Note: the PDK is modified. The flow below ran on ASAP7 with modified .lib files, in which the cells' delays, pin capacitances and power were randomly rescaled. The results are therefore not those of the original ASAP7. The other PDK files (.lef, .gds, wire RC) are unchanged.

[src/rtl/tmds_pkg.sv]
// Shared TMDS definitions: symbol width, control tokens, token-to-c lookup, alignment FSM states.
package tmds_pkg;

   localparam int unsigned SYM_W = 10;

   localparam logic [SYM_W-1:0] TOK_C00 = 10'b1101010100;
   localparam logic [SYM_W-1:0] TOK_C01 = 10'b0010101011;
   localparam logic [SYM_W-1:0] TOK_C10 = 10'b0101010100;
   localparam logic [SYM_W-1:0] TOK_C11 = 10'b1010101011;

   typedef enum logic {SEARCH, LOCKED} state_t;

   typedef struct packed {
      logic       is_token;
      logic [1:0] c;
   } token_t;

   function automatic token_t token_lookup(input logic [SYM_W-1:0] q);
      token_t t;
      t.is_token = 1'b1;
      t.c        = 2'b00;
      case (q)
         TOK_C00: t.c = 2'b00;
         TOK_C01: t.c = 2'b01;
         TOK_C10: t.c = 2'b10;
         TOK_C11: t.c = 2'b11;
         default: t.is_token = 1'b0;
      endcase
      return t;
   endfunction

endpackage

[src/rtl/tmds_symbol_decode.sv]
// Combinational TMDS symbol decoder: 10-bit window -> token flag, control bits, data byte.
module tmds_symbol_decode
   import tmds_pkg::*;
(
   input  logic [SYM_W-1:0] window,
   output logic             is_token,
   output logic [1:0]       c,
   output logic [7:0]       data
);

   token_t     tok;
   logic [7:0] d;

   always_comb begin
      tok      = token_lookup(window);
      is_token = tok.is_token;
      c        = tok.c;
      d        = window[9] ? ~window[7:0] : window[7:0];
      data     = '0;
      data[0]  = d[0];
      // q8 selects XOR vs XNOR chaining used by the encoder
      for (int unsigned i = 1; i < 8; i++) begin
         data[i] = window[8] ? (d[i] ^ d[i-1]) : ~(d[i] ^ d[i-1]);
      end
   end

endmodule

[src/rtl/tmds_channel_decoder.sv]
// One TMDS lane: symbol alignment by control-token runs, then per-symbol decode.
// Optional TMDS_DEC_RELOCK_COUNT_EN adds a saturating LOCKED->SEARCH counter output.
module tmds_channel_decoder
   import tmds_pkg::*;
#(
   parameter int unsigned C_lock_tokens   = 8,
   parameter int unsigned C_search_cycles = 4096
) (
   input  logic             clk_pixel,
   input  logic             reset,
   input  logic [SYM_W-1:0] in_word,
   output logic [7:0]       out_data,
   output logic [1:0]       out_c,
   output logic             out_de,
   output logic             out_locked,
   output logic [3:0]       out_offset
`ifdef TMDS_DEC_RELOCK_COUNT_EN
  ,output logic [7:0]       out_relock_count
`endif
);

   localparam int unsigned RUN_W = $clog2(C_lock_tokens + 1);
   localparam int unsigned TMO_W = $clog2(C_search_cycles);

   logic [SYM_W-1:0]   cur, prev, window;
   logic [2*SYM_W-1:0] cat;
   logic [4:0]         sel;
   logic [3:0]         offset, offset_nxt;
   logic [RUN_W-1:0]   run, run_nxt;
   logic [TMO_W-1:0]   tmo, tmo_nxt;
   state_t             state, state_nxt;
   logic               hit, timeout;
   logic               is_token;
   logic [1:0]         dec_c;
   logic [7:0]         dec_data;

   assign cat        = {cur, prev};
   assign sel        = {1'b0, offset};
   assign window     = cat[sel +: SYM_W];
   assign out_offset = offset;

   tmds_symbol_decode u_dec (
      .window   (window),
      .is_token (is_token),
      .c        (dec_c),
      .data     (dec_data)
   );

   always_comb begin
      run_nxt    = '0;
      if (is_token) begin
         run_nxt = (run == RUN_W'(C_lock_tokens)) ? run : run + 1'b1;
      end
      hit        = (run_nxt == RUN_W'(C_lock_tokens));
      timeout    = (tmo == TMO_W'(C_search_cycles - 1));
      state_nxt  = state;
      offset_nxt = offset;
      tmo_nxt    = tmo + 1'b1;
      // token threshold takes priority over a coincident timeout
      case (state)
         SEARCH: begin
            if (hit) begin
               state_nxt = LOCKED;
               tmo_nxt   = '0;
            end else if (timeout) begin
               offset_nxt = (offset == 4'd9) ? 4'd0 : offset + 4'd1;
               run_nxt    = '0;
               tmo_nxt    = '0;
            end
         end
         LOCKED: begin
            if (hit) begin
               tmo_nxt = '0;
            end else if (timeout) begin
               state_nxt = SEARCH;
               tmo_nxt   = '0;
            end
         end
         default: state_nxt = SEARCH;
      endcase
   end

   always_ff @(posedge clk_pixel) begin
      if (reset) begin
         cur        <= '0;
         prev       <= '0;
         state      <= SEARCH;
         offset     <= '0;
         run        <= '0;
         tmo        <= '0;
         out_data   <= '0;
         out_c      <= '0;
         out_de     <= 1'b0;
         out_locked <= 1'b0;
      end else begin
         cur        <= in_word;
         prev       <= cur;
         state      <= state_nxt;
         offset     <= offset_nxt;
         run        <= run_nxt;
         tmo        <= tmo_nxt;
         out_data   <= dec_data;
         out_c      <= dec_c;
         out_de     <= ~is_token;
         out_locked <= (state_nxt == LOCKED);
      end
   end

`ifdef TMDS_DEC_RELOCK_COUNT_EN
   always_ff @(posedge clk_pixel) begin
      if (reset) begin
         out_relock_count <= '0;
      end else if (state == LOCKED && state_nxt == SEARCH && out_relock_count != '1) begin
         out_relock_count <= out_relock_count + 8'd1;
      end
   end
`endif

endmodule

[config.mk]
export PLATFORM = asap7
export DESIGN_NAME = tmds_channel_decoder
export DESIGN_NICKNAME = d
export VERILOG_FILES = /design/src/rtl/tmds_pkg.sv /design/src/rtl/tmds_symbol_decode.sv /design/src/rtl/tmds_channel_decoder.sv
export SDC_FILE = /design/constraint.sdc
export NUM_CORES = 1
export LEC_CHECK = 0
export BUFFER_PORTS_ARGS = -buffer_cell BUFx2_ASAP7_75t_R
export CAP_MARGIN = 20
export CORE_MARGIN = 2
export CORE_UTILIZATION = 37
export CORNER = WC
export CTS_BUF_LIST = BUFx8_ASAP7_75t_R
export CTS_CLUSTER_DIAMETER = 40
export DETAILED_ROUTE_END_ITERATION = 7
export GPL_TIMING_DRIVEN = 0
export HOLD_SLACK_MARGIN = 8.0
export MAX_ROUTING_LAYER = M5
export PLACE_DENSITY = 0.62
export SYNTH_ARGS = -nofsm -noshare
export SYNTH_HDL_FRONTEND = slang
export SYNTH_SLANG_ARGS = --single-unit
export WC_NLDM_LIB_FILES = /design/modified/asap7sc7p5t_AO_RVT_SS_nldm_211120.lib /design/modified/asap7sc7p5t_INVBUF_RVT_SS_nldm_220122.lib /design/modified/asap7sc7p5t_OA_RVT_SS_nldm_211120.lib /design/modified/asap7sc7p5t_SIMPLE_RVT_SS_nldm_211120.lib /design/modified/asap7sc7p5t_SEQ_RVT_SS_nldm_220123.lib
[constraint.sdc]
# times in ps, capacitances in fF
create_clock -name clk_pixel -period 1780 [get_ports clk_pixel]
set_input_delay 178 -clock clk_pixel [delete_from_list [all_inputs] [get_ports clk_pixel]]
set_output_delay 178 -clock clk_pixel [all_outputs]
set_load 0.5 [all_outputs]
[asap7_excerpts/config.mk]
# From asap7/config.mk (excerpt)
# A value set with ?= is a default, which the design's own settings replace.
export DONT_USE_CELLS          = *x1p*_ASAP7* *xp*_ASAP7*
export DONT_USE_CELLS          += SDF* ICG*
export IO_PLACER_H             ?= M4
export IO_PLACER_V             ?= M5
export MIN_ROUTING_LAYER       ?= M2
export MIN_CLK_ROUTING_LAYER   ?= M4
export MAX_ROUTING_LAYER       ?= M7
[asap7_excerpts/tech.lef]
# From asap7/lef/asap7_tech_1x_201209.lef (excerpt)
LAYER M2
  TYPE ROUTING ;
  DIRECTION HORIZONTAL ;
  WIDTH 0.018 ;
  PITCH 0.045 0.036 ;
END M2
LAYER M3
  TYPE ROUTING ;
  DIRECTION VERTICAL ;
  PITCH 0.036 ;
  WIDTH 0.018 ;
END M3
LAYER M4
  TYPE ROUTING ;
  DIRECTION HORIZONTAL ;
  PITCH 0.048 ;
  WIDTH 0.024 ;
END M4
LAYER M5
  TYPE ROUTING ;
  DIRECTION VERTICAL ;
  PITCH 0.048 ;
  WIDTH 0.024 ;
END M5
LAYER M6
  TYPE ROUTING ;
  DIRECTION HORIZONTAL ;
  PITCH 0.064 ;
  WIDTH 0.032 ;
END M6
LAYER M7
  TYPE ROUTING ;
  DIRECTION VERTICAL ;
  PITCH 0.064 ;
  WIDTH 0.032 ;
  TYPE ROUTING ;
  DIRECTION VERTICAL ;
END M7
# From asap7/lef/asap7sc7p5t_28_R_1x_220121a.lef (excerpt)
SITE asap7sc7p5t
  CLASS CORE ;
  SIZE 0.054 BY 0.270 ;
END asap7sc7p5t
[asap7_excerpts/setRC.tcl]
# From asap7/setRC.tcl (excerpt)
# Resistance in kohm and capacitance in fF, per um of wire. Final timing uses extracted values instead.
set_layer_rc -layer M2 -resistance 4.62311E-02 -capacitance 1.84542E-01
set_layer_rc -layer M3 -resistance 3.63251E-02 -capacitance 1.53955E-01
set_layer_rc -layer M4 -resistance 2.03083E-02 -capacitance 1.89434E-01
set_layer_rc -layer M5 -resistance 1.93005E-02 -capacitance 1.71593E-01
set_layer_rc -layer M6 -resistance 1.18619E-02 -capacitance 1.76146E-01
set_layer_rc -layer M7 -resistance 1.25311E-02 -capacitance 1.47030E-01
set_wire_rc -signal -resistance 3.23151E-02 -capacitance 1.73323E-01
set_wire_rc -clock -resistance 5.13971E-02 -capacitance 1.44549E-01
[asap7_excerpts/modified/cells.lib]
/* modified .lib: these are not the original PDK's values */
/* Excerpt of the modified library that the flow read. Cells: for some kinds of gate, the type with
   the most total area after synthesis (run 1). It also covers part of the worst setup path after
   synthesis (run 1). Some of that path's arcs have their delay table, with only the index points
   near the path's slews and loads. The other tables are samples, cut to their first index points.
   Units and nominal conditions, the same in each file, are given once. Everything else is left out.
   */
/* /design/modified/asap7sc7p5t_AO_RVT_SS_nldm_211120.lib (modified) */
library (asap7sc7p5t_AO_RVT_SS_nldm_211120) {
  delay_model : table_lookup;
  capacitive_load_unit (1,ff);
  leakage_power_unit : "1pW";
  time_unit : "1ps";
  voltage_unit : "1V";
  nom_voltage : 0.63;
  lu_table_template (delay_template_7x7_x1) {
    variable_1 : input_net_transition;
    variable_2 : total_output_net_capacitance;
  }
  cell (AO21x1_ASAP7_75t_R) {
    area : 0.08748;
    leakage_power () {
      value : 1691.3;
    }
    pin (Y) {
      direction : output;
      function : "(A1 * A2) + (B)";
      timing () {
        related_pin : "A1";
        timing_sense : positive_unate;
        timing_type : combinational;
        cell_rise (delay_template_7x7_x1) {
          index_1 ("5, 10, 20");
          index_2 ("0.72, 1.44");
          values ( \
            "26.0022, 31.5353", \
            "27.3328, 32.8692", \
            "29.9064, 35.4067" \
          );
        }
      }
    }
    pin (A1) {
      direction : input;
      capacitance : 0.565957;
    }
    pin (A2) {
      direction : input;
      capacitance : 0.581077;
    }
    pin (B) {
      direction : input;
      capacitance : 0.582055;
    }
  }
}
/* /design/modified/asap7sc7p5t_INVBUF_RVT_SS_nldm_220122.lib (modified) */
library (asap7sc7p5t_INVBUF_RVT_SS_nldm_211120) {
  lu_table_template (delay_template_7x7_x1) {
    variable_1 : input_net_transition;
    variable_2 : total_output_net_capacitance;
  }
  cell (BUFx2_ASAP7_75t_R) {
    area : 0.0729;
    leakage_power () {
      value : 3036.3;
    }
    pin (Y) {
      direction : output;
      function : "A";
      timing () {
        related_pin : "A";
        timing_sense : positive_unate;
        timing_type : combinational;
        cell_rise (delay_template_7x7_x1) {
          index_1 ("5, 10");
          index_2 ("1.44, 2.88");
          values ( \
            "18.5494, 22.5756", \
            "19.9912, 24.0355" \
          );
        }
      }
    }
    pin (A) {
      direction : input;
      capacitance : 0.57741;
    }
  }
  cell (INVx1_ASAP7_75t_R) {
    area : 0.04374;
    leakage_power () {
      value : 841.518;
    }
    pin (Y) {
      direction : output;
      function : "!A";
      timing () {
        related_pin : "A";
        timing_sense : negative_unate;
        timing_type : combinational;
        cell_rise (delay_template_7x7_x1) {
          index_1 ("5, 10, 20");
          index_2 ("0.72, 1.44");
          values ( \
            "10.6316, 15.6469", \
            "12.5249, 17.5749", \
            "16.2747, 21.4308" \
          );
        }
      }
    }
    pin (A) {
      direction : input;
      capacitance : 0.549828;
    }
  }
}
/* /design/modified/asap7sc7p5t_OA_RVT_SS_nldm_211120.lib (modified) */
library (asap7sc7p5t_OA_RVT_SS_nldm_211120) {
  lu_table_template (delay_template_7x7_x1) {
    variable_1 : input_net_transition;
    variable_2 : total_output_net_capacitance;
  }
  power_lut_template (power_template_7x7_x1) {
    variable_1 : input_transition_time;
    variable_2 : total_output_net_capacitance;
  }
  cell (OA211x2_ASAP7_75t_R) {
    area : 0.11664;
    leakage_power () {
      value : 1840.67;
    }
    pin (Y) {
      direction : output;
      function : "(A1 * B * C) + (A2 * B * C)";
      timing () {
        related_pin : "A1";
        timing_sense : positive_unate;
        timing_type : combinational;
        cell_rise (delay_template_7x7_x1) {
          index_1 ("5, 10, 20");
          index_2 ("1.44, 2.88");
          values ( \
            "25.7271, 30.1637", \
            "26.6706, 31.0963", \
            "28.6842, 33.1229" \
          );
        }
      }
      internal_power () {
        related_pin : "C";
        when : "(!A1 * A2 * B)";
        rise_power (power_template_7x7_x1) {
          index_1 ("5, 10");
          index_2 ("1.44, 2.88, 5.76");
          values ( \
            "0.0995008, 0.102108, 0.105816", \
            "0.0990329, 0.101648, 0.10539" \
          );
        }
      }
    }
    pin (A1) {
      direction : input;
      capacitance : 0.61995;
    }
    pin (A2) {
      direction : input;
      capacitance : 0.659522;
    }
    pin (B) {
      direction : input;
      capacitance : 0.499971;
    }
    pin (C) {
      direction : input;
      capacitance : 0.513964;
    }
  }
}
/* /design/modified/asap7sc7p5t_SIMPLE_RVT_SS_nldm_211120.lib (modified) */
library (asap7sc7p5t_SIMPLE_RVT_SS_nldm_211120) {
  lu_table_template (delay_template_7x7_x1) {
    variable_1 : input_net_transition;
    variable_2 : total_output_net_capacitance;
  }
  power_lut_template (power_template_7x7_x1) {
    variable_1 : input_transition_time;
    variable_2 : total_output_net_capacitance;
  }
  cell (AND2x2_ASAP7_75t_R) {
    area : 0.08748;
    leakage_power () {
      value : 2642.4;
    }
    pin (Y) {
      direction : output;
      function : "(A * B)";
    }
    pin (A) {
      direction : input;
      capacitance : 0.465396;
    }
    pin (B) {
      direction : input;
      capacitance : 0.510004;
    }
  }
  cell (AND3x2_ASAP7_75t_R) {
    area : 0.10206;
    pin (Y) {
      direction : output;
      function : "(A * B * C)";
      timing () {
        related_pin : "B";
        timing_sense : positive_unate;
        timing_type : combinational;
        cell_fall (delay_template_7x7_x1) {
          index_1 ("20, 40");
          index_2 ("1.44, 2.88, 5.76");
          values ( \
            "28.1537, 32.2078, 39.2774", \
            "34.4267, 38.5189, 45.6184" \
          );
        }
      }
    }
    pin (A) {
      direction : input;
      capacitance : 0.569991;
    }
    pin (B) {
      direction : input;
      capacitance : 0.529861;
    }
    pin (C) {
      direction : input;
      capacitance : 0.563911;
    }
  }
  cell (NAND2x1_ASAP7_75t_R) {
    area : 0.08748;
    leakage_power () {
      value : 1346.27;
    }
    pin (Y) {
      direction : output;
      function : "(!A) + (!B)";
      timing () {
        related_pin : "A";
        timing_sense : negative_unate;
        timing_type : combinational;
        cell_rise (delay_template_7x7_x1) {
          index_1 ("5, 10");
          index_2 ("0.72, 1.44");
          values ( \
            "9.66157, 12.7251", \
            "10.7228, 13.8127" \
          );
        }
      }
      internal_power () {
        related_pin : "B";
        rise_power (power_template_7x7_x1) {
          index_1 ("5, 10");
          index_2 ("0.72, 1.44");
          values ( \
            "0.108384, 0.111774", \
            "0.103932, 0.108177" \
          );
        }
      }
    }
    pin (A) {
      direction : input;
      capacitance : 0.980393;
    }
    pin (B) {
      direction : input;
      capacitance : 0.979911;
    }
  }
  cell (NOR2x1_ASAP7_75t_R) {
    area : 0.08748;
    leakage_power () {
      value : 2285.78;
    }
    pin (Y) {
      direction : output;
      function : "(!A * !B)";
      timing () {
        related_pin : "A";
        timing_sense : negative_unate;
        timing_type : combinational;
        cell_rise (delay_template_7x7_x1) {
          index_1 ("5, 10, 20");
          index_2 ("0.72, 1.44, 2.88");
          values ( \
            "15.7575, 21.0121, 31.4067", \
            "17.6018, 22.8954, 33.3326", \
            "20.7945, 26.1276, 36.6284" \
          );
        }
      }
    }
    pin (A) {
      direction : input;
      capacitance : 1.19406;
    }
    pin (B) {
      direction : input;
      capacitance : 1.21368;
    }
  }
  cell (OR2x2_ASAP7_75t_R) {
    area : 0.08748;
    pin (Y) {
      direction : output;
      function : "(A) + (B)";
      timing () {
        related_pin : "B";
        timing_sense : positive_unate;
        timing_type : combinational;
        cell_fall (delay_template_7x7_x1) {
          index_1 ("20, 40, 80");
          index_2 ("1.44, 2.88, 5.76");
          values ( \
            "46.9418, 53.2753, 63.6951", \
            "54.4938, 60.7772, 71.1418", \
            "66.467, 73.0316, 83.7361" \
          );
        }
      }
    }
    pin (A) {
      direction : input;
      capacitance : 0.55345;
    }
    pin (B) {
      direction : input;
      capacitance : 0.569581;
    }
  }
  cell (OR3x1_ASAP7_75t_R) {
    area : 0.08748;
    leakage_power () {
      value : 1814.63;
    }
    pin (Y) {
      direction : output;
      function : "(A) + (B) + (C)";
      timing () {
        related_pin : "C";
        timing_sense : positive_unate;
        timing_type : combinational;
        cell_fall (delay_template_7x7_x1) {
          index_1 ("20, 40, 80");
          index_2 ("0.72, 1.44, 2.88, 5.76, 11.52");
          values ( \
            "56.0107, 62.6911, 73.6154, 92.3472, 126.994", \
            "60.4534, 67.1258, 78.0129, 96.7908, 131.404", \
            "67.5925, 74.526, 85.6779, 104.637, 139.356" \
          );
        }
      }
    }
    pin (A) {
      direction : input;
      capacitance : 0.642539;
    }
    pin (B) {
      direction : input;
      capacitance : 0.597757;
    }
    pin (C) {
      direction : input;
      capacitance : 0.598366;
    }
  }
  cell (OR3x2_ASAP7_75t_R) {
    area : 0.10206;
    pin (Y) {
      direction : output;
      function : "(A) + (B) + (C)";
      timing () {
        related_pin : "A";
        timing_sense : positive_unate;
        timing_type : combinational;
        cell_fall (delay_template_7x7_x1) {
          index_1 ("20, 40, 80, 160");
          index_2 ("1.44, 2.88, 5.76");
          values ( \
            "65.4286, 73.2095, 85.4838", \
            "71.6861, 79.4534, 91.7174", \
            "85.3028, 93.0956, 105.323", \
            "105.102, 113.239, 126.086" \
          );
        }
      }
      timing () {
        related_pin : "C";
        timing_sense : positive_unate;
        timing_type : combinational;
        cell_fall (delay_template_7x7_x1) {
          index_1 ("40, 80");
          index_2 ("2.88, 5.76");
          values ( \
            "81.6299, 93.911", \
            "89.76, 102.107" \
          );
        }
      }
    }
    pin (A) {
      direction : input;
      capacitance : 0.643196;
    }
    pin (B) {
      direction : input;
      capacitance : 0.595249;
    }
    pin (C) {
      direction : input;
      capacitance : 0.629806;
    }
  }
  cell (OR4x1_ASAP7_75t_R) {
    area : 0.10206;
    pin (Y) {
      direction : output;
      function : "(A) + (B) + (C) + (D)";
      timing () {
        related_pin : "D";
        timing_sense : positive_unate;
        timing_type : combinational;
        cell_fall (delay_template_7x7_x1) {
          index_1 ("20, 40");
          index_2 ("0.72, 1.44");
          values ( \
            "72.243, 79.8877", \
            "76.0991, 83.7527" \
          );
        }
      }
    }
    pin (A) {
      direction : input;
      capacitance : 0.648166;
    }
    pin (B) {
      direction : input;
      capacitance : 0.59656;
    }
    pin (C) {
      direction : input;
      capacitance : 0.591848;
    }
    pin (D) {
      direction : input;
      capacitance : 0.614187;
    }
  }
  cell (XNOR2x2_ASAP7_75t_R) {
    area : 0.16038;
    leakage_power () {
      value : 5051.14;
    }
    pin (Y) {
      direction : output;
      function : "(A * B) + (!A * !B)";
      timing () {
        related_pin : "A";
        timing_sense : positive_unate;
        timing_type : combinational;
        when : "B";
        cell_rise (delay_template_7x7_x1) {
          index_1 ("5, 10, 20");
          index_2 ("1.44, 2.88");
          values ( \
            "21.2691, 25.1943", \
            "22.1518, 26.0784", \
            "23.8915, 27.8109" \
          );
        }
      }
    }
    pin (A) {
      direction : input;
      capacitance : 1.24502;
    }
    pin (B) {
      direction : input;
      capacitance : 1.18513;
    }
  }
}
/* /design/modified/asap7sc7p5t_SEQ_RVT_SS_nldm_220123.lib (modified) */
library (asap7sc7p5t_SEQ_RVT_SS_nldm_220123) {
  lu_table_template (delay_template_7x7) {
    variable_1 : input_net_transition;
    variable_2 : total_output_net_capacitance;
  }
  power_lut_template (passive_power_template_7x1) {
    variable_1 : input_transition_time;
  }
  cell (DFFHQNx1_ASAP7_75t_R) {
    area : 0.2916;
    leakage_power () {
      value : 3966.78;
    }
    pin (QN) {
      direction : output;
      function : "IQN";
      timing () {
        related_pin : "CLK";
        timing_sense : non_unate;
        timing_type : rising_edge;
        cell_fall (delay_template_7x7) {
          index_1 ("5, 10");
          index_2 ("2.88, 5.76, 11.52");
          values ( \
            "94.8459, 114.837, 147.596", \
            "96.7587, 116.756, 149.51" \
          );
        }
      }
    }
    pin (CLK) {
      direction : input;
      capacitance : 0.558298;
      internal_power () {
        when : "(!D * !QN)";
        fall_power (passive_power_template_7x1) {
          index_1 ("5, 10");
          values ( \
            "0.43325, 0.431231" \
          );
        }
      }
    }
    pin (D) {
      direction : input;
      capacitance : 0.655908;
    }
    ff (IQN,IQNN) {
      clocked_on : "CLK";
      next_state : "!D";
    }
  }
}
The following results are with the modified .lib, not the original.
Cells and area after synthesis (run 1), for the excerpt's cell types
{"cell_type": "DFFHQNx1", "n": 52, "area_um2": 15.163}
{"cell_type": "OA211x2", "n": 33, "area_um2": 3.849}
{"cell_type": "NAND2x1", "n": 30, "area_um2": 2.624}
{"cell_type": "AND2x2", "n": 26, "area_um2": 2.274}
{"cell_type": "INVx1", "n": 41, "area_um2": 1.793}
{"cell_type": "NOR2x1", "n": 17, "area_um2": 1.487}
{"cell_type": "BUFx2", "n": 20, "area_um2": 1.458}
{"cell_type": "XNOR2x2", "n": 9, "area_um2": 1.443}
{"cell_type": "OR3x1", "n": 13, "area_um2": 1.137}
{"cell_type": "AO21x1", "n": 11, "area_um2": 0.962}
{"cell_type": "OR2x2", "n": 7, "area_um2": 0.612}
{"cell_type": "OR3x2", "n": 3, "area_um2": 0.306}
{"cell_type": "AND3x2", "n": 1, "area_um2": 0.102}
{"cell_type": "OR4x1", "n": 1, "area_um2": 0.102}
{"cell_type": "types not in the excerpt (17)", "n": 82, "area_um2": 10.089}
{"cell_type": "total", "n": 346, "area_um2": 43.405}

Worst setup path after synthesis (run 1), arc by arc
OpenSTA, ideal clock, no wires.
{"block": "synth_path_start", "path_type": "reg2reg", "launch_clock_arrival_ps": 0.0}
{"cell_type": "DFFHQNx1", "pins": "CLK->QN", "edge_in_out": "rise->fall", "input_transition_ps": 0.0, "output_load_fF": 3.78, "arc_delay_ps": 99.2, "out_arrival_ps": 99.2}
{"cell_type": "OR3x2", "pins": "A->Y", "edge_in_out": "fall->fall", "input_transition_ps": 66.4, "output_load_fF": 3.57, "arc_delay_ps": 91.4, "out_arrival_ps": 190.6}
{"cell_type": "OR3x2", "pins": "C->Y", "edge_in_out": "fall->fall", "input_transition_ps": 42.2, "output_load_fF": 3.54, "arc_delay_ps": 84.9, "out_arrival_ps": 275.5}
{"cell_type": "OR3x1", "pins": "C->Y", "edge_in_out": "fall->fall", "input_transition_ps": 41.9, "output_load_fF": 3.54, "arc_delay_ps": 82.7, "out_arrival_ps": 358.2}
{"cell_type": "OR3x1", "pins": "C->Y", "edge_in_out": "fall->fall", "input_transition_ps": 56.7, "output_load_fF": 2.66, "arc_delay_ps": 79.6, "out_arrival_ps": 437.7}
{"cell_type": "OR3x1", "pins": "C->Y", "edge_in_out": "fall->fall", "input_transition_ps": 46.7, "output_load_fF": 3.12, "arc_delay_ps": 80.9, "out_arrival_ps": 518.6}
{"cell_type": "OR3x2", "pins": "C->Y", "edge_in_out": "fall->fall", "input_transition_ps": 51.4, "output_load_fF": 4.96, "arc_delay_ps": 92.8, "out_arrival_ps": 611.5}
{"cell_type": "OR2x2", "pins": "B->Y", "edge_in_out": "fall->fall", "input_transition_ps": 50.0, "output_load_fF": 2.76, "arc_delay_ps": 63.3, "out_arrival_ps": 674.8}
{"cell_type": "OR4x1", "pins": "D->Y", "edge_in_out": "fall->fall", "input_transition_ps": 30.0, "output_load_fF": 0.52, "arc_delay_ps": 72.1, "out_arrival_ps": 746.8}
{"cell_type": "AND3x2", "pins": "B->Y", "edge_in_out": "fall->fall", "input_transition_ps": 25.7, "output_load_fF": 0.65, "arc_delay_ps": 27.7, "out_arrival_ps": 774.5}
{"block": "synth_capture", "t_arrival_ps": 774.5, "required_ps": 1771.5, "slack_ps": 996.9}

The following results are with the modified .lib, not the original.
==> metrics.txt, run 1 <==
num ports=28; ordered cell list for the critical path=OR3x2 > OR3x2 > OR3x1 > OR3x1 > OR3x1 > OR3x2 > OR2x2 > OR4x1 > AND3x2; final hold vios=0; core region area=113.2 µm²; unrepaired setup endpoints after global routing=false; CTS buffer count=5; vertical extent of the die=14.83 µm; max_slew headroom=0.5177; Row Count=39; synth unique cells=31; mean cell area of the mapped netlist=around 0.13 µm²; Placement Setup Slack=963.3 ps; leading cell type in the layout, fill and taps excluded=DFFHQNx1; highest achievable clock rate=1215 MHz; post-synth net total=roughly 360; worst slew pin tran=154.3 ps; routed via count=3010; main flop type after synthesis=DFFHQNx1; Post-Route WL=848 µm; # nets final=around 390; class of the most critical hold timing path=register to register; max cap viols=0; cell area after technology mapping=between 40 and 50 µm²; post-route antenna net violation count=0; clock sink total=52; Final Wtd Congestion=0.6799; htree depth=2; worst vdd ir=0.4558 mV; Leakage Power=just under 800 nW; sequential element share of the synthesized area=0.3493; Die Area=219.9 µm²; top cells by area in the synthesized netlist=DFFHQNx1 (35%), OA211x2 (8.9%), NAND2x1 (6.0%); antenna cells=0; clock insertion delay at the later pin of the skew report=approximately 56 ps; average wire length per cell after detail routing=1.856 µm; CTS clock-pin slew for the worst setup and hold paths=26 ps; pin count of the biggest net entering global routing=17; cts-stage hold buffer count=0; post-DR vias/cell=6.586; result of the run=complete, no violations; Setup-failing EPs final=0; total power per unit cell area=1043 mW/mm²; post-synthesis instance total=roughly 350; critical path's top delay family=simple AND/OR/NAND/NOR gates; via count of the first global-routing pass=approximately 2800; Critical Path End Type=register; largest area contributor in the netlist=DFFHQNx1; post-detailed-placement half-perimeter wirelength=673.7 µm; Final Non-Filler Cells=between 400 and 500; DRC viols=0; cell count after placement=450; Buf+Inv Stages, Crit Path=0; GRT Total Usage=0.06065; CTS tree=done; most frequent cells in the layout=DFFHQNx1 (52), BUFx2 (46), INVx1 (41); starting utilization of the core area=0.3836; Post-CTS Setup Inserts=0; Port-buffer cells=26; overall overflow remaining after global route=0; shortest clock period the worst path allows after layout=823.0 ps; Yosys warning total=1; endpoint arrival time on the critical path=between 800 and 900 ps; Iter 0 DRT Violations=95; critical path's largest stage delay=110 ps; final setup margin=~960 ps; FF+latch count, synth=between 50 and 60; cell at the slowest stage of the critical path=DFFHQNx1; wire length of the first global-routing pass=1.370 mm; portion of the clock cycle consumed by the worst path in the final layout=0.4624; element type at the critical path start=register; number of fill cells in the layout=570; post-cts gate resize count=0; maximum clock skew at final layout=5.109 ps; Root Buffer Master=BUFx8; count of pins over their slew limit=0; first-pass detailed-route iteration total=4; Finished Core Util=0.4322; critical path class=register to register; overall power consumption=0.05101 mW; sum of negative setup slack=0 ps; Crit Path Max Fanout=7; area share of the leading cell type in the synthesized netlist=0.3493; maximum clock insertion buffer count=2; ys async rst share=0; CP required=around 1800 ps; area growth from synthesis to layout=12.66%; Chip Width=14.83 µm; fraction of layout instances using a drive strength above 1=0.4301
==> flip-flops by register name, indices dropped and copies added, names as in the netlist <==
name	cells
cur	10
out_c	2
out_data	8
out_de	1
out_offset	4
prev	10
run	4
state	1
tmo	12
==> per-layer routing <==
metal / routed length, µm / up-vias / global-route usage / share of wire
M1: - / 1255 / - / -
M2: 351 / 1579 / 0.1061 / 0.41
M3: 405 / 161 / 0.09207 / 0.48
M4: 72 / 15 / 0.01572 / 0.085
M5: 18 / 0 / 0.01232 / 0.021
M6: 0 / 0 / - / 0
M7: 0 / - / - / 0
==> through the flow <==
step / hold slack [ps] / cell area (µm²)
floorplan: 88.25 / 43.40
global placement: 90.24 / 47.57
detailed placement: 93.47 / 47.57
CTS: 94.38 / 48.90
global route: 98.62 / 48.90
finish: 92.45 / 48.90
==> synth_stat cells (all sizes together), types with 4 or more instances <==
| cell | n |
|---|---|
| BUF | 20 |
| OA211 | 33 |
| XNOR2 | 9 |
| OAI21 | 9 |
| NAND2 | 30 |
| DFFHQN | 52 |
| NAND3 | 4 |
| OR3 | 16 |
| OA21 | 15 |
| NOR2 | 17 |
| XOR2 | 9 |
| OR2 | 7 |
| OA33 | 4 |
| AND2 | 26 |
| AND3 | 14 |
| AO21 | 11 |
| INV | 41 |
| AND4 | 9 |
==> cells by family after synthesis <==
| kind of cell | after synthesis | synth area share |
|---|---|---|
| buffers and inverters | 61 | 0.07491 |
| DFF | 52 | 0.3493 |
| and+or+nand+nor | 129 | 0.2748 |
| xor gates and xnor gates | 18 | 0.06651 |
| AOI/OAI and AO/OA | 86 | 0.2345 |
==> final timing paths <==
path               start            end  slack [ps]  cells past startpoint
setup / recovery  tmo[0]  out_offset[2]         957                      9
hold / removal    cur[9]        prev[9]          92                      1
hold reg to reg   cur[9]        prev[9]          92                      1
setup reg to reg  tmo[0]  out_offset[2]         957                      9
==> area by class of cell <==
cell class	instances	area [µm²]	share of cell area
multi-input combinational	233	24.99	0.5110
inverter	41	1.793	0.03667
clock buffer	5	0.8748	0.01789
clock inverter	2	0.4520	0.009243
buffer	20	1.458	0.02982
timing repair buffer	26	1.895	0.03876
tap	78	2.274	0.04651
sequential	52	15.16	0.3101
==> report_power, final <==
group          switching (mW)  leakage, nW  internal, mW
sequential           0.000747          178        0.0271
clock                  0.0109         31.5       0.00557
combinational         0.00303          573       0.00293
Power figures use the tool's default switching activity.
==> inputs of run 2 (changes only) <==
Settings changed: PLACE_DENSITY 0.62 to 0.64.
Clock period 1780 ps to 660 ps, I/O delays scaled along.
The following results are with the modified .lib, not the original.
==> run 2 against run 1 <==
Effect of this change: hold slack got worse by 66 ps; via count rose by 3.7%; core utilization grew 1.5 points; final area increased by 3.4%; sequential cell count unchanged; routed wire length increased by 1.5%; largest power group unchanged; setup slack got worse by 950 ps; register-to-register slack worse by 950 ps; non-clock buffer count is 20 higher.
==> metrics.txt, run 2 (synthesis results as in run 1) <==
result of the run=complete, no violations (unchanged); placed standard-cell area=47.57 µm² (unchanged); net switching share of the total power=0.2964 (was 0.2872); cell internal pwr=0.09666 mW (was 0.03558 mW); wire length of the first global-routing pass=1.365 mm (was 1.370 mm); starting utilization of the core area=0.3836 (unchanged); antenna cells=0 (unchanged); Final Non-Filler Cells=478 (was 457); portion of total power attributed to combinational logic=0.125 (was 0.128); class of the most critical hold timing path=primary input to register (was register to register); Crit Path Max Fanout=3 (was 7); overall overflow remaining after global route=0 (unchanged); part of the power in registers=0.540 (was 0.549); DRC viols=0 (unchanged); Root Buffer Master=BUFx8 (unchanged); worst vdd ir=1.023 mV (was 0.4558 mV); clock insertion delay at the later pin of the skew report=57 ps (was 56 ps); top register by number of flip-flops=tmo (unchanged); cts-stage hold buffer count=0 (unchanged); min-delay src=in_word[8] (was cur[9]); cell at the slowest stage of the critical path=DFFHQNx1 (unchanged); maximum clock skew at final layout=5.808 ps (was 5.109 ps); post-route antenna net violation count=0 (unchanged); unrepaired setup endpoints after global routing=true (was false); worst slew pin tran=158.0 ps (was 154.3 ps); total power per unit cell area=2742 mW/mm² (was 1043 mW/mm²); clock network fraction of total power=0.334 (was 0.323); htree depth=2 (unchanged); first-pass detailed-route iteration total=4 (unchanged); Chip Width=14.83 µm (unchanged); max reg flops=12 (unchanged); clock sink total=52 (unchanged); average wire length per cell after detail routing=1.801 µm (was 1.856 µm); core region area=113.2 µm² (unchanged); power spent charging and discharging nets=0.04108 mW (was 0.01465 mW); Placement Setup Slack=-146.0 ps (was 963.3 ps); max_slew headroom=0.5062 (was 0.5177); number of fill cells in the layout=571 (was 570); Iter 0 DRT Violations=72 (was 95); CTS tree=done (unchanged); Row Count=39 (unchanged); cell count after placement=450 (unchanged); Critical Path End Type=register (unchanged); Final Wtd Congestion=0.6954 (was 0.6799); post-DR vias/cell=6.529 (was 6.586); registers with the most flip-flops=tmo: 12 flops, cur: 10 flops, prev: 10 flops (unchanged); portion of the clock cycle consumed by the worst path in the final layout=0.9905 (was 0.4624); reg-to-reg critical path startpoint=tmo[0] (unchanged); Leakage Power=841.5 nW (was 781.8 nW); Port-buffer cells=26 (unchanged); leading cell type in the layout, fill and taps excluded=BUFx2 (was DFFHQNx1); maximum clock insertion buffer count=2 (unchanged); GRT Total Usage=0.05996 (was 0.06065); worst hold slack=26.65 ps (was 92.45 ps); CTS buffer count=5 (unchanged); max cap viols=0 (unchanged); post-detailed-placement half-perimeter wirelength=664.3 µm (was 673.7 µm); highest achievable clock rate=1530 MHz (was 1215 MHz); endpoint arrival time on the critical path=705 ps (was 873 ps); element type at the critical path start=register (unchanged); sum of negative setup slack=0 ps (unchanged); most frequent cells in the layout=BUFx2 (62), DFFHQNx1 (52), INVx1 (41) (was DFFHQNx1 (52), BUFx2 (46), INVx1 (41)); ordered cell list for the critical path=OR3x2 > OR3x2 > OR3x1 > OR3x1 > OR3x1 > OR3x2 > OR2x2 > OR4x1 > AND3x2 (unchanged); count of pins over their slew limit=0 (unchanged); critical path class=register to register (unchanged); num ports=28 (unchanged); CP required=711 ps (was 1830 ps); Post-Route WL=861 µm (was 848 µm); final setup margin=6.249 ps (was 957.0 ps); routed via count=3121 (was 3010); # nets final=411 (was 391); vertical extent of the die=14.83 µm (unchanged); Die Area=219.9 µm² (unchanged); CTS clock-pin slew for the worst setup and hold paths=29 ps (was 26 ps); final cell area excluding filler cells=50.55 µm² (was 48.90 µm²); fraction of layout instances using a drive strength above 1=0.4650 (was 0.4301); shortest clock period the worst path allows after layout=653.8 ps (was 823.0 ps); Setup-failing EPs final=0 (unchanged); launch point of the critical path=tmo[0] (unchanged); final hold vios=0 (unchanged); area growth from synthesis to layout=16.46% (was 12.66%); pin count of the biggest net entering global routing=18 (was 17); via count of the first global-routing pass=2812 (was 2797); critical path's largest stage delay=90 ps (was 110 ps)
## run 2: stage by stage
step,util,power (mW)
after detailed placement,0.4204,0.09435
final,0.4467,0.1386
after CTS,0.4427,0.1398
after floorplan,-,0.09110
after global routing,0.4467,0.1424
after global placement,0.4204,0.09424
## run 2: critical path, delay by kind of cell (launching register included)
kind	cells	cell delay [ps]
AND/OR/NAND/NOR	9	558
flip-flops	1	90
## run 2: per-layer routing
layer  share of wire  wire length (µm)  track usage
M5             0.019                16      0.01125
M6                 0                 0            -
M4             0.096                83      0.01240
M7                 0                 0            -
M3              0.47               403      0.09180
M2              0.42               358       0.1075
## run 2: cell type report
type | count | area [µm²] | share of cell area
multi-input combinational | 233 | 25.06 | 0.4958
sequential | 52 | 15.16 | 0.3000
timing repair buffer | 46 | 3.397 | 0.06721
tap | 78 | 2.274 | 0.04500
inverter | 41 | 1.793 | 0.03548
buffer | 20 | 1.473 | 0.02913
clock buffer | 5 | 0.8748 | 0.01731
clock inverter | 3 | 0.5103 | 0.01010
## run 2: power by group through the flow
stage / combinational, mW / clock (mW) / sequential [mW]
floorplan: 0.0138 / 0 / 0.0773
global placement: 0.0167 / 0 / 0.0775
detailed placement: 0.0168 / 0 / 0.0776
CTS: 0.0174 / 0.0474 / 0.0750
global route: 0.0184 / 0.0490 / 0.0751
finish: 0.0174 / 0.0463 / 0.0749
## run 2: final timing paths
| check | to | slack, ps | depth (start not counted) |
|---|---|---|---|
| setup / recovery | out_offset[2] | 6 | 9 |
| hold / removal | cur[8] | 27 | 2 |
| setup reg to reg | out_offset[2] | 6 | 9 |
| hold reg to reg | prev[9] | 91 | 1 |
## run 2: repair_timing
action	in CTS	in global routing
setup endpoints to repair	18	17
setup buffers	14	6
pin swaps	9	9
resized for setup	2	1
